`src/rtl/gcd_sequencer.sv`:
```
// gcd_sequencer: iterative subtract-based GCD controller wrapped around an
// external combinational subtractor.
//
// The two working operands x/y are presented sorted to the subtractor
// (g_vec = larger, l_vec = smaller). Its difference comes back on diff_in and
// replaces x, while y takes the smaller operand. Iteration stops when either
// operand is zero or both are equal. A one-cycle done pulse then marks a valid
// result, which is held until the next accepted start.
//
// Ports:
//   clk      - clock, all state changes on the rising edge
//   rst      - synchronous active-high reset
//   start    - begin a computation (only honoured in IDLE)
//   a_in     - operand A, sampled with an accepted start
//   b_in     - operand B, sampled with an accepted start
//   g_vec    - larger working operand to the subtractor (0 outside RUN)
//   l_vec    - smaller working operand to the subtractor (0 outside RUN)
//   diff_in  - subtractor return, g_vec - l_vec
//   busy     - high while iterating
//   done     - one-cycle pulse when result becomes valid
//   result   - GCD, held until the next accepted start
//   iter_cnt - (GCD_ITER_COUNT_EN only) saturating count of subtraction steps
//
// Build option: define GCD_ITER_COUNT_EN to add the iter_cnt port and counter.

module gcd_sequencer #(
  parameter int unsigned WIDTH = 8
) (
  input  logic             clk,
  input  logic             rst,
  input  logic             start,
  input  logic [WIDTH-1:0] a_in,
  input  logic [WIDTH-1:0] b_in,
  output logic [WIDTH-1:0] g_vec,
  output logic [WIDTH-1:0] l_vec,
  input  logic [WIDTH-1:0] diff_in,
  output logic             busy,
  output logic             done,
  output logic [WIDTH-1:0] result
`ifdef GCD_ITER_COUNT_EN
  ,
  output logic [WIDTH-1:0] iter_cnt
`endif
);

  typedef enum logic [1:0] {
    IDLE = 2'd0,
    RUN  = 2'd1,
    DONE = 2'd2
  } state_t;

  state_t           state;
  state_t           state_next;
  logic [WIDTH-1:0] x;
  logic [WIDTH-1:0] y;
  logic [WIDTH-1:0] op_max;
  logic [WIDTH-1:0] op_min;
  logic             finish;
  logic             step;
  logic             accept;

  // Sorted view of the working operands; ties give x on both sides.
  always_comb begin
    if (x >= y) begin
      op_max = x;
      op_min = y;
    end else begin
      op_max = y;
      op_min = x;
    end
  end

  assign finish = (x == '0) || (y == '0) || (x == y);
  assign step   = (state == RUN) && !finish;
  assign accept = (state == IDLE) && start;

  // State register
  always_ff @(posedge clk) begin
    if (rst) begin
      state <= IDLE;
    end else begin
      state <= state_next;
    end
  end

  // Next-state logic
  always_comb begin
    state_next = state;
    unique case (state)
      IDLE: if (start) state_next = RUN;
      RUN:  if (finish) state_next = DONE;
      DONE: state_next = IDLE;
      default: state_next = IDLE;
    endcase
  end

  // Output logic
  always_comb begin
    g_vec = '0;
    l_vec = '0;
    busy  = 1'b0;
    done  = 1'b0;
    unique case (state)
      RUN: begin
        g_vec = op_max;
        l_vec = op_min;
        busy  = 1'b1;
      end
      DONE:    done = 1'b1;
      default: ;
    endcase
  end

  // Working operands and result
  always_ff @(posedge clk) begin
    if (rst) begin
      x      <= '0;
      y      <= '0;
      result <= '0;
    end else if (accept) begin
      x <= a_in;
      y <= b_in;
    end else if (state == RUN) begin
      // Priority: x zero, then y zero, then equality, else subtract.
      if (x == '0) begin
        result <= y;
      end else if (y == '0) begin
        result <= x;
      end else if (x == y) begin
        result <= x;
      end else begin
        x <= diff_in;
        y <= op_min;
      end
    end
  end

`ifdef GCD_ITER_COUNT_EN
  always_ff @(posedge clk) begin
    if (rst) begin
      iter_cnt <= '0;
    end else if (accept) begin
      iter_cnt <= '0;
    end else if (step && (iter_cnt != '1)) begin
      iter_cnt <= iter_cnt + 1'b1;
    end
  end
`endif

endmodule

```
`config.mk`:
```
export PLATFORM = asap7
export DESIGN_NAME = gcd_sequencer
export DESIGN_NICKNAME = d
export VERILOG_FILES = /design/src/rtl/gcd_sequencer.sv
export SDC_FILE = /design/constraint.sdc
export NUM_CORES = 1
export LEC_CHECK = 0
export ABC_AREA = 1
export BUFFER_PORTS_ARGS = -buffer_cell BUFx4_ASAP7_75t_R
export CAP_MARGIN = 20
export CORE_ASPECT_RATIO = 1.25
export CORE_MARGIN = 1
export CORE_UTILIZATION = 56
export CORNER = WC
export DETAILED_ROUTE_END_ITERATION = 10
export GPL_TIMING_DRIVEN = 0
export PLACE_DENSITY_LB_ADDON = 0.05
export SYNTH_ARGS = -nofsm -noshare
export SYNTH_HDL_FRONTEND = slang
export SYNTH_SLANG_ARGS = --single-unit
export TNS_END_PERCENT = 50
```
`constraint.sdc`:
```
# times in ps, capacitances in fF
create_clock -name clk -period 610 [get_ports clk]
set_input_delay 30.5 -clock clk [delete_from_list [all_inputs] [get_ports clk]]
set_output_delay 30.5 -clock clk [all_outputs]
set_load 1 [all_outputs]
```
### Word level (Yosys, flattened, before mapping)

Index checks and enable logic that the tools add are counted.

* register bits: 26
* output and inout bits: 26
* ROM bits: 0
* input bits: 27
* memories kept: 0
* RAM bits: 0
* bits in latches: 0

* divide/modulo/power cells: 0
* $add $sub $neg: 0
* equality and inequality tests: 8
* bitwise logic cells: 1
* mux-type cells: 22
* order comparisons: 1
* shift operators: 0
* reduce and logical (&&, ||, !) cells: 11
* $mul: 0

Operators by type and width (count)
* $mux 8: 17
* $logic_not 8->1: 2
* $ne 2x2->1 const B: 5
* $eq 8x8->1: 1
* $ge 8x8->1: 1
* $mux 2: 2
* $pmux 2 s2: 1
* $reduce_and 4->1: 1
* $reduce_and 3->1: 1
* $reduce_bool 3->1: 1
* $eq 2x1->1 const B: 1
* $eq 2x2->1 const B: 1
* $logic_not 2->1: 1
* $logic_or 1x1->1: 2
* $mux 1: 2
* $reduce_and 2->1: 1
* $reduce_bool 2->1: 1
* $logic_and 1x1->1: 1
* $not 1->1: 1

### Longest topological paths before layout

Gate-level depths: netlist of run 1.

* depth in word-level cells: 7
* gate-level depth with buffers: 10
* mapped depth without buffers: 8

### Least setup slack after synthesis of run 1

No wires, ideal clock.

* path kind: reg-to-output
* start: register y[3]
* end: output port g_vec[0]
* buffers on the path: 1
* stages on the path, launching flop included: 10
* arrival time: 437.3 ps
* slack: 142.2 ps
* data required time: 579.5 ps
* cells stage by stage: DFFHQNx1 -> INVx1 -> NOR2x1 -> AOI21x1 -> OAI21x1 -> NAND2x2 -> NAND2x2 -> BUFx12f -> AOI21x1 -> OA21x2

* word-level cells in the longest chain between the ends: 3

Ends and longest elaborated chain
* start, declared: line 55 `logic [WIDTH-1:0] y;`
* start signal, assigned: line 122 `y <= b_in;`
* start signal, assigned: line 133 `y <= op_min;`
* $ge 8x8->1: line 64 `if (x >= y) begin`
* $mux 8: line 64
* $mux 8: line 103 `unique case (state)`
* end, declared: line 34 `output logic [WIDTH-1:0] g_vec,`

No other way between the ends.

### Final worst setup path of run 1

* start: register y[5]
* end: output port g_vec[0]

The elaborated chain is that of the path after synthesis.

==> results_dict.tcl, run 1 <==
set metrics [dict create \
    status "finished clean" \
    critPathRequiredTime_ps 580 \
    clk_latency_ps 78 \
    viasPerCell 6.18 \
    core-area_sq_um 54.2 \
    skew_ps 7.64 \
    antenna_left 0 \
    crit_path_start_kind "flop" \
    p_leak_nw 536 \
    ir_drop_uv 1680 \
    die_y_microns 10.4 \
    hold_start "b_in[4]" \
    fillCellCount 292 \
    critical_path_class "reg2out" \
    grt_max_degree 16 \
    setup_viol_count_final 0 \
    worst_path_most_repeated_cell "NAND2x2" \
    dieArea_sq_um 91.4 \
    power_mw 0.255 \
    cpPeakStageDelay_ps 102 \
    dr.pass1.iters 2 \
    die_w_microns 8.75 \
    drive_gt1_frac 0.465 \
    min_delay_path_depth 4 \
    rows 30 \
    wl_m3_microns 323 \
    synthTopCellsByArea "DFFHQNx1 24%, AOI21x1 12%, OAI21x1 10%" \
    wl_microns 638 \
    cp.arrival_ps 552 \
    areaGrowthSynthToFinish_pct 26.6 \
    crit_path_top_delay_cell "DFFHQNx1" \
    diodes 0 \
    numCtsBuffers 3 \
    gp_congestion 0.510 \
    finalHoldViolCount 0 \
    synth_nets 286 \
    tightest_slew_ps 106 \
    synthArstFlopShare 0 \
    wl_m4_microns 46 \
    rsz0062_at_grt "no" \
    synth_cell_types 27 \
    drc 0 \
    cts_sinks 26 \
    cts_tree "built" \
    power_per_cell_area_nw_per_um2 6310 \
    clk_pin_slew_worst_paths_ps 72 \
    end_kind "output pin" \
    ys_warn_count 1 \
    start_util 0.589 \
    io_pins 53 \
    cts_resized 0 \
    min_path_type "in2reg" \
    synthesis.area_sq_um 31.9 \
    ys_ff_latch 26 \
    dp_hpwl_microns 491 \
    portBuffers 51 \
    setup_tns_ps 0 \
    final_common_cell "BUFx4" \
    postSynthCellCount 259 \
    wl_m2_microns 232 \
    hold_end "y[4]" \
    slew_headroom 0.667 \
    yosysSeqAreaShare 0.237 \
    synth_top_cell_by_area "DFFHQNx1" \
    grt_remaining_overflow 0 \
    htreeDepth 1 \
    reg2reg_depth 9 \
    maxCapViolCount 0 \
    grt_pass1_vias 2254 \
    slew_violations 0 \
    nets 359 \
    route.vias.total 2416 \
    ctsLongestPathBuffers 2 \
    synth.top_cell.area_share 0.237 \
    reg2reg_slack_ps 109 \
    worstPathMaxFanout 10 \
    final_cell_mix "51 x BUFx4, 34 x AOI21x1, 28 x OAI21x1" \
    wire_per_inst_microns 1.63 \
    synth-main-ff-cell "DFFHQNx1" \
    max_freq_mhz 1720 \
    regToRegEndpoint "x[4]" \
    grt_pass1_wl_microns 1040 \
    clockRootBuffer "BUFx2" \
    timing.final.crit_share 0.955 \
    crit_chain "BUFx3 -> XNOR2x2 -> NAND2x1 -> NOR2x2 -> NAND2x2 -> NAND2x2 -> BUFx12f -> AOI21x1 -> OA21x2 -> BUFx4" \
    drtIter0Drc 24 \
    syn_area_per_cell_sq_um 0.123 \
    period_needed_ps 582 \
    reg2reg_from "y[5]" \
    finalCoreUtilization 0.745 \
    grt.total_usage 0.0894 \
]
## worst max-delay path, delay by kind of cell, from the launching register on
family / cells / cell delay (ps)
XOR/XNOR: 1 / 53
AND/OR/NAND/NOR: 4 / 153
buffers and inverters: 3 / 108
AO/OA/AOI/OAI: 2 / 53
flip-flops: 1 / 102
## layer usage
metal	share of wire	vias to the layer above	track usage
M7	0	-	0
M6	0	0	0
M5	0.055	0	0.0352
M4	0.072	34	0.0184
M3	0.51	126	0.184
M2	0.36	1266	0.196
M1	-	990	-
## how the worst max path moves through the flow
stage / to / cells after the start / slack, ps / start
floorplan: g_vec[0] / 9 / 142 / y[3]
global placement: g_vec[5] / 10 / 73 / y[1]
detailed placement: g_vec[0] / 10 / 68 / y[3]
CTS: g_vec[0] / 9 / 0.8 / x[7]
global route: g_vec[0] / 10 / 7 / y[5]
finish: g_vec[0] / 10 / 28 / y[5]
## metrics by stage
step           hold slack (ps)  std cells  instance area, sq um  worst slack, ps
3_3_place_gp              90.5        370                  38.9             72.7
4_1_cts                   7.57        385                  40.0            0.830
6_report                  8.38        391                  40.4             27.7
5_1_grt                   6.07        391                  40.4             7.48
2_1_floorplan             67.7        259                  31.9              142
3_5_place_dp              88.4        370                  38.9             68.2
## state kept, by name, indices dropped and copies added (netlist names)
signal	cells
result	8
state	2
y	8
x	8
## cell families (layout without fill, tap and decap cells)
kind of cell	after synthesis	count (layout)	synth area share
XOR/XNOR	6	6	0.0315
AND/OR/NAND/NOR	81	81	0.244
flip-flops	26	26	0.237
adder cells (fa/ha/maj)	2	2	0.00822
buffers and inverters	45	117	0.108
AO/OA/AOI/OAI	99	99	0.370
## cell usage after synthesis, types with 2 or more instances
master and instances:
AND2x2 27, AND2x4 3, AO21x1 9, AOI211x1 13, AOI21x1 34, BUFx2 6
BUFx3 3, BUFx4f 2, BUFx6f 7, DFFHQNx1 26, INVx1 22, INVx2 3
MAJx2 2, NAND2x1 15, NAND2x2 3, NOR2x1 24, NOR2x2 5, OA21x2 15
OAI21x1 28, XNOR2x1 3, XNOR2x2 3
## where the power goes
part	internal [mW]	switching (mW)	leakage [nW]
Clock	0.00463	0.0127	3.89
Sequential	0.0543	0.00416	70.7
Combinational	0.0789	0.0998	461
## cell type report
cell class	count	area, sq um	share of cell area
Multi-Input combinational cell	188	20.9	0.517
Timing Repair Buffer	68	6.46	0.160
Clock buffer	3	0.219	0.00541
Buffer	19	2.22	0.0548
Inverter	26	1.24	0.0307
Tap cell	60	1.75	0.0433
Sequential cell	26	7.58	0.188
Clock inverter	1	0.0729	0.00180
## repair_timing
action / 4_1_cts / 5_1_grt
setup endpoints to repair: 7 / 7
endpoints found under the hold margin: 9 / 0
hold buffers: 1 / 0
setup buffers: 10 / 6
pin swaps: 3 / 1
No activity file was read; power rests on OpenSTA's default activity.
==> run 2: changes to the inputs <==
--- a/config.mk
+++ b/config.mk
@@ -10,11 +10,10 @@
 export CAP_MARGIN = 20
 export CORE_ASPECT_RATIO = 1.25
 export CORE_MARGIN = 1
-export CORE_UTILIZATION = 56
+export CORE_UTILIZATION = 39
 export CORNER = WC
 export DETAILED_ROUTE_END_ITERATION = 10
 export GPL_TIMING_DRIVEN = 0
-export PLACE_DENSITY_LB_ADDON = 0.05
 export SYNTH_ARGS = -nofsm -noshare
 export SYNTH_HDL_FRONTEND = slang
 export SYNTH_SLANG_ARGS = --single-unit
==> constraint.sdc (replaced) <==
# times in ps, capacitances in fF
create_clock -name clk -period 610 [get_ports clk]
set_input_delay 61 -clock clk [delete_from_list [all_inputs] [get_ports clk]]
set_output_delay 61 -clock clk [all_outputs]
set_load 1 [all_outputs]
==> results_dict.tcl, run 2 (synthesis results as in run 1) <==
set metrics [dict create \
    status "finished clean" \
    cts_hold_buf 0 \
    ctsLongestPathBuffers 2 \
    skew_ps 10.0 \
    critical_path_class "reg2out" \
    cts_sinks 26 \
    wl_microns 680 \
    tightest_slew_ps 107 \
    layout_setup_ws_ps 34.8 \
    slew_violations 0 \
    maxCapViolCount 0 \
    cp.arrival_ps 514 \
    io_pins 53 \
    critPathRequiredTime_ps 549 \
    grt_pass1_wl_microns 1080 \
    grt_pass1_vias 2293 \
    finalHoldViolCount 0 \
    finalCoreUtilization 0.511 \
    top_usage_layer "M3" \
    power_per_cell_area_nw_per_um2 6340 \
    cts_tree "built" \
    core-area_sq_um 80.4 \
    drc 0 \
    crit_path_start_kind "flop" \
    grt.total_usage 0.0706 \
    portBuffers 51 \
    slew_headroom 0.666 \
    period_needed_ps 575 \
    gp_congestion 0.536 \
    use_m4 0.0146 \
    whs_ps 19.7 \
    wire_per_inst_microns 1.67 \
    rows 37 \
    ir_drop_uv 1370 \
    dr.pass1.iters 2 \
    power_mw 0.260 \
    clk_latency_ps 80 \
    final_common_cell "BUFx4" \
    nets 362 \
    route.vias.total 2326 \
    max_freq_mhz 1740 \
    end_kind "output pin" \
    final_cells 408 \
    clk_pin_slew_worst_paths_ps 80 \
    use_m3 0.150 \
    fin_area_sq_um 41.1 \
    antenna_left 0 \
    diodes 0 \
    drive_gt1_frac 0.470 \
    drtIter0Drc 31 \
    p_leak_nw 541 \
    min_path_type "in2reg" \
    final_cell_mix "51 x BUFx4, 34 x AOI21x1, 28 x OAI21x1" \
    post_dp_cell_area_sq_um 39.3 \
    dp_hpwl_microns 522 \
    grt_remaining_overflow 0 \
    setup_tns_ps 0 \
    numCtsBuffers 3 \
    worstPathMaxFanout 8 \
    die_w_microns 10.1 \
    m2_usage 0.149 \
    timing.final.crit_share 0.943 \
    dieArea_sq_um 122 \
    rsz0062_at_grt "no" \
    htreeDepth 1 \
    die_y_microns 12.1 \
    cts_resized 0 \
    clockRootBuffer "BUFx2" \
    pre_cts_slack_ps 31.0 \
    setup_viol_count_final 0 \
    grt_max_degree 16 \
    start_util 0.397 \
    top_regs "result (8), x (8), y (8)" \
    areaGrowthSynthToFinish_pct 28.7 \
    place_inst 384 \
    viasPerCell 5.70 \
]
-- run 2: cell count changes in the layout (fill, tap and decap cells not counted) --
cell / previous run / this run
BUFx2: 25 / 26
BUFx3: 4 / 6
-- run 2: path summary, 6_finish.rpt --
path | from | endpoint | slack (ps) | depth (start not counted)
worst min-delay path | rst | result[7] | 20 | 2
worst max-delay path | x[4] | g_vec[2] | 35 | 11
worst min register to register | result[7] | result[7] | 93 | 3
worst max register to register | y[5] | x[4] | 96 | 10
-- run 2: timing repair --
| action | CTS | global route |
|---|---|---|
| pin swaps | 3 | 2 |
| cloned | 0 | 0 |
| setup buffers | 13 | 7 |
| endpoints found under the setup margin | 14 | 4 |
| endpoints found under the hold margin | 0 | 0 |
-- run 2: cell type report --
type | instances | area [sq um]
fill | 447 | 39.3
buffer | 19 | 2.22
tap | 74 | 2.16
multi-input combinational | 188 | 20.9
clock buffer | 3 | 0.219
sequential | 26 | 7.58
inverter | 26 | 1.24
timing repair buffer | 71 | 6.71
clock inverter | 1 | 0.0729
-- run 2: worst max-delay path, stage by stage, from the launching register on --
cell	delay, ps
DFFHQNx1	97
BUFx6f	38
INVx1	17
NAND2x1	13
MAJx2	40
OAI21x1	36
INVx5	32
NAND2x2	34
BUFx3	39
NOR2x1	17
AOI211x1	24
BUFx4	44
-- run 2: power breakdown --
| part | internal, mW | switching, mW |
|---|---|---|
| Clock | 0.00463 | 0.0133 |
| Sequential | 0.0544 | 0.00419 |
| Combinational | 0.0828 | 0.101 |
| Total | 0.142 | 0.118 |
-- run 2: per-layer routing --
layer | wire, microns | part of all wire
M2 | 251 | 0.37
M3 | 349 | 0.51
M4 | 43 | 0.063
M5 | 36 | 0.053
M6 | 0 | 0
M7 | 0 | 0
==> run 3: changes to the inputs <==
--- a/config.mk
+++ b/config.mk
@@ -5,7 +5,6 @@
 export SDC_FILE = /design/constraint.sdc
 export NUM_CORES = 1
 export LEC_CHECK = 0
-export ABC_AREA = 1
 export BUFFER_PORTS_ARGS = -buffer_cell BUFx4_ASAP7_75t_R
 export CAP_MARGIN = 20
 export CORE_ASPECT_RATIO = 1.25
==> results_dict.tcl, run 3 <==
set metrics [dict create \
    status "finished with violations" \
    failed_checks "setup timing" \
    wire_per_inst_microns 1.80 \
    dp_hpwl_microns 515 \
    io_pins 53 \
    max_freq_mhz 1630 \
    synth.top_cell.area_share 0.259 \
    setup_viol_count_final 3 \
    ir_drop_uv 2160 \
    synth_comb_area_leader "compound AO/OA/AOI/OAI gates" \
    syn_area_per_cell_sq_um 0.122 \
    wl_m2_microns 272 \
    hold_start "b_in[7]" \
    rsz0062_at_grt "yes" \
    synth_compound_area_frac 0.313 \
    clk_pin_slew_worst_paths_ps 72 \
    areaGrowthSynthToFinish_pct 33.3 \
    synthMostInstantiatedCell "OA211x2" \
    finalHoldViolCount 0 \
    tightest_slew_ps 110 \
    diodes 0 \
    min_path_type "in2reg" \
    route.vias.total 2408 \
    postSynthCellCount 240 \
    htreeDepth 1 \
    start_util 0.401 \
    end_kind "output pin" \
    yosysSeqAreaShare 0.259 \
    layout_setup_ws_ps -5.20 \
    worstPathMaxFanout 4 \
    gp_congestion 0.563 \
    clockRootBuffer "BUFx2" \
    grt_remaining_overflow 0 \
    core-area_sq_um 73.0 \
    synth-simple-area-share 0.209 \
    crit_path_start_kind "flop" \
    slew_violations 0 \
    wl_m4_microns 46 \
    drive_gt1_frac 0.606 \
    synth_top_cell_by_area "DFFHQNx1" \
    top_regs "result (8), x (8), y (8)" \
    ys_warn_count 1 \
    timing.final.crit_share 1.01 \
    final_cells 385 \
    viasPerCell 6.25 \
    wl_microns 692 \
    yosys-top-cells-count "39 x OA211x2, 26 x DFFHQNx1, 26 x INVx1" \
    maxCapViolCount 0 \
    p_leak_nw 581 \
    place_inst 362 \
    rows 35 \
    synth_cell_types 32 \
    grt_max_degree 16 \
    synthArstFlopShare 0 \
    cts_tree "built" \
    whs_ps 43.3 \
    power_per_cell_area_nw_per_um2 9680 \
    ctsLongestPathBuffers 2 \
    grt_pass1_wl_microns 1060 \
    ys_ff_latch 26 \
    portBuffers 52 \
    skew_ps 9.08 \
    cts_hold_buf 0 \
    period_needed_ps 615 \
    power_mw 0.378 \
    critical_path_class "reg2out" \
    wl_m3_microns 352 \
    fillCellCount 418 \
    synthesis.area_sq_um 29.3 \
    drc 0 \
    synth-xor-area-share 0.0443 \
    synth_nets 267 \
    synthTopCellsByArea "DFFHQNx1 26%, OA211x2 16%, BUFx6f 6.5%" \
    nets 343 \
    clk_latency_ps 80 \
    dr.pass1.iters 3 \
    synth-main-ff-cell "DFFHQNx1" \
    grt.total_usage 0.0720 \
    cp.arrival_ps 554 \
    numCtsBuffers 3 \
    reg2reg_from "x[4]" \
    drtIter0Drc 35 \
    dieArea_sq_um 114 \
    cts_sinks 26 \
    slew_headroom 0.656 \
    die_y_microns 11.7 \
    critPathRequiredTime_ps 549 \
    grt_pass1_vias 2243 \
    antenna_left 0 \
    final_cell_mix "39 x OA211x2, 39 x BUFx4, 38 x BUFx2" \
    die_w_microns 9.75 \
    startpoint "y[5]" \
    synth_fa_ha_area_frac 0 \
]
==> run 3: changes by cell type after synthesis, moves of 7 or more <==
| cell | change |
|---|---|
| OR2x2 | +7 |
| BUFx2 | +15 |
| OR3x1 | +16 |
| AND2x2 | -14 |
| OA21x2 | -13 |
| NOR2x1 | -21 |
| AO221x1 | +7 |
| OAI21x1 | -28 |
| AOI21x1 | -33 |
| OA211x2 | +39 |
==> run 3: power breakdown <==
part	internal, mW	leakage [nW]	switching (mW)	total (mW)
clock network	0.00463	3.89	0.0130	0.0176
registers	0.0646	71.6	0.0141	0.0788
logic	0.171	506	0.110	0.282
==> run 3: what timing repair did <==
item / in CTS / in global routing
cloned: 0 / 1
gates resized for setup: 13 / 37
setup endpoints to repair: 14 / 14
setup buffers: 24 / 10
pin swaps: 6 / 24
==> run 3: logic make-up (layout without fill, tap and decap cells) <==
logic type,Yosys count,in the layout
AOI/OAI and AO/OA,75,75
xor gates and xnor gates,8,8
buffers and inverters,65,140
DFF,26,26
and+or+nand+nor,66,66
==> run 3: layout make-up <==
class / count / area, sq um / area share
plain buffers: 20 / 2.10 / 0.0538
clock buffers: 3 / 0.219 / 0.00560
clock inverters: 1 / 0.0729 / 0.00187
inverters: 29 / 1.34 / 0.0344
multi-input cells: 149 / 16.6 / 0.424
flip-flops and latches: 26 / 7.60 / 0.195
well taps: 70 / 2.04 / 0.0523
repair buffers: 87 / 9.10 / 0.233
==> run 3: through the flow <==
stage          setup TNS, ps  setup slack [ps]  cell area [sq um]   util
5_1_grt                 -197             -20.1               39.0  0.535
2_1_floorplan              0               102               29.3      -
6_report               -14.6             -5.20               39.0  0.535
3_5_place_dp               0              41.3               36.6  0.502
3_3_place_gp               0              41.3               36.6  0.502
4_1_cts                 -212             -17.9               38.7  0.530
==> run 3: worst max-delay path, cell delays in order, from the launching register on <==
cell and delay, ps:
DFFHQNx1 100, BUFx3 39, XNOR2x2 44, AND4x2 55, OA21x2 51, BUFx6f 34
NOR2x2 18, BUFx6f 30, BUFx6f 25, OA211x2 50, BUFx6f 28
==> run 3: final timing paths <==
path,endpoint,slack [ps],cells past startpoint
worst max-delay path,l_vec[6],-5,10
worst min-delay path,y[7],43,3
worst max register to register,result[2],110,9
worst min register to register,result[6],83,1
==> run 3: routing by layer <==
metal,part of all wire,GRT usage
M2,0.39,0.149
M3,0.51,0.156
M4,0.066,0.0190
M5,0.030,0.0234
M6,0,0
M7,0,0
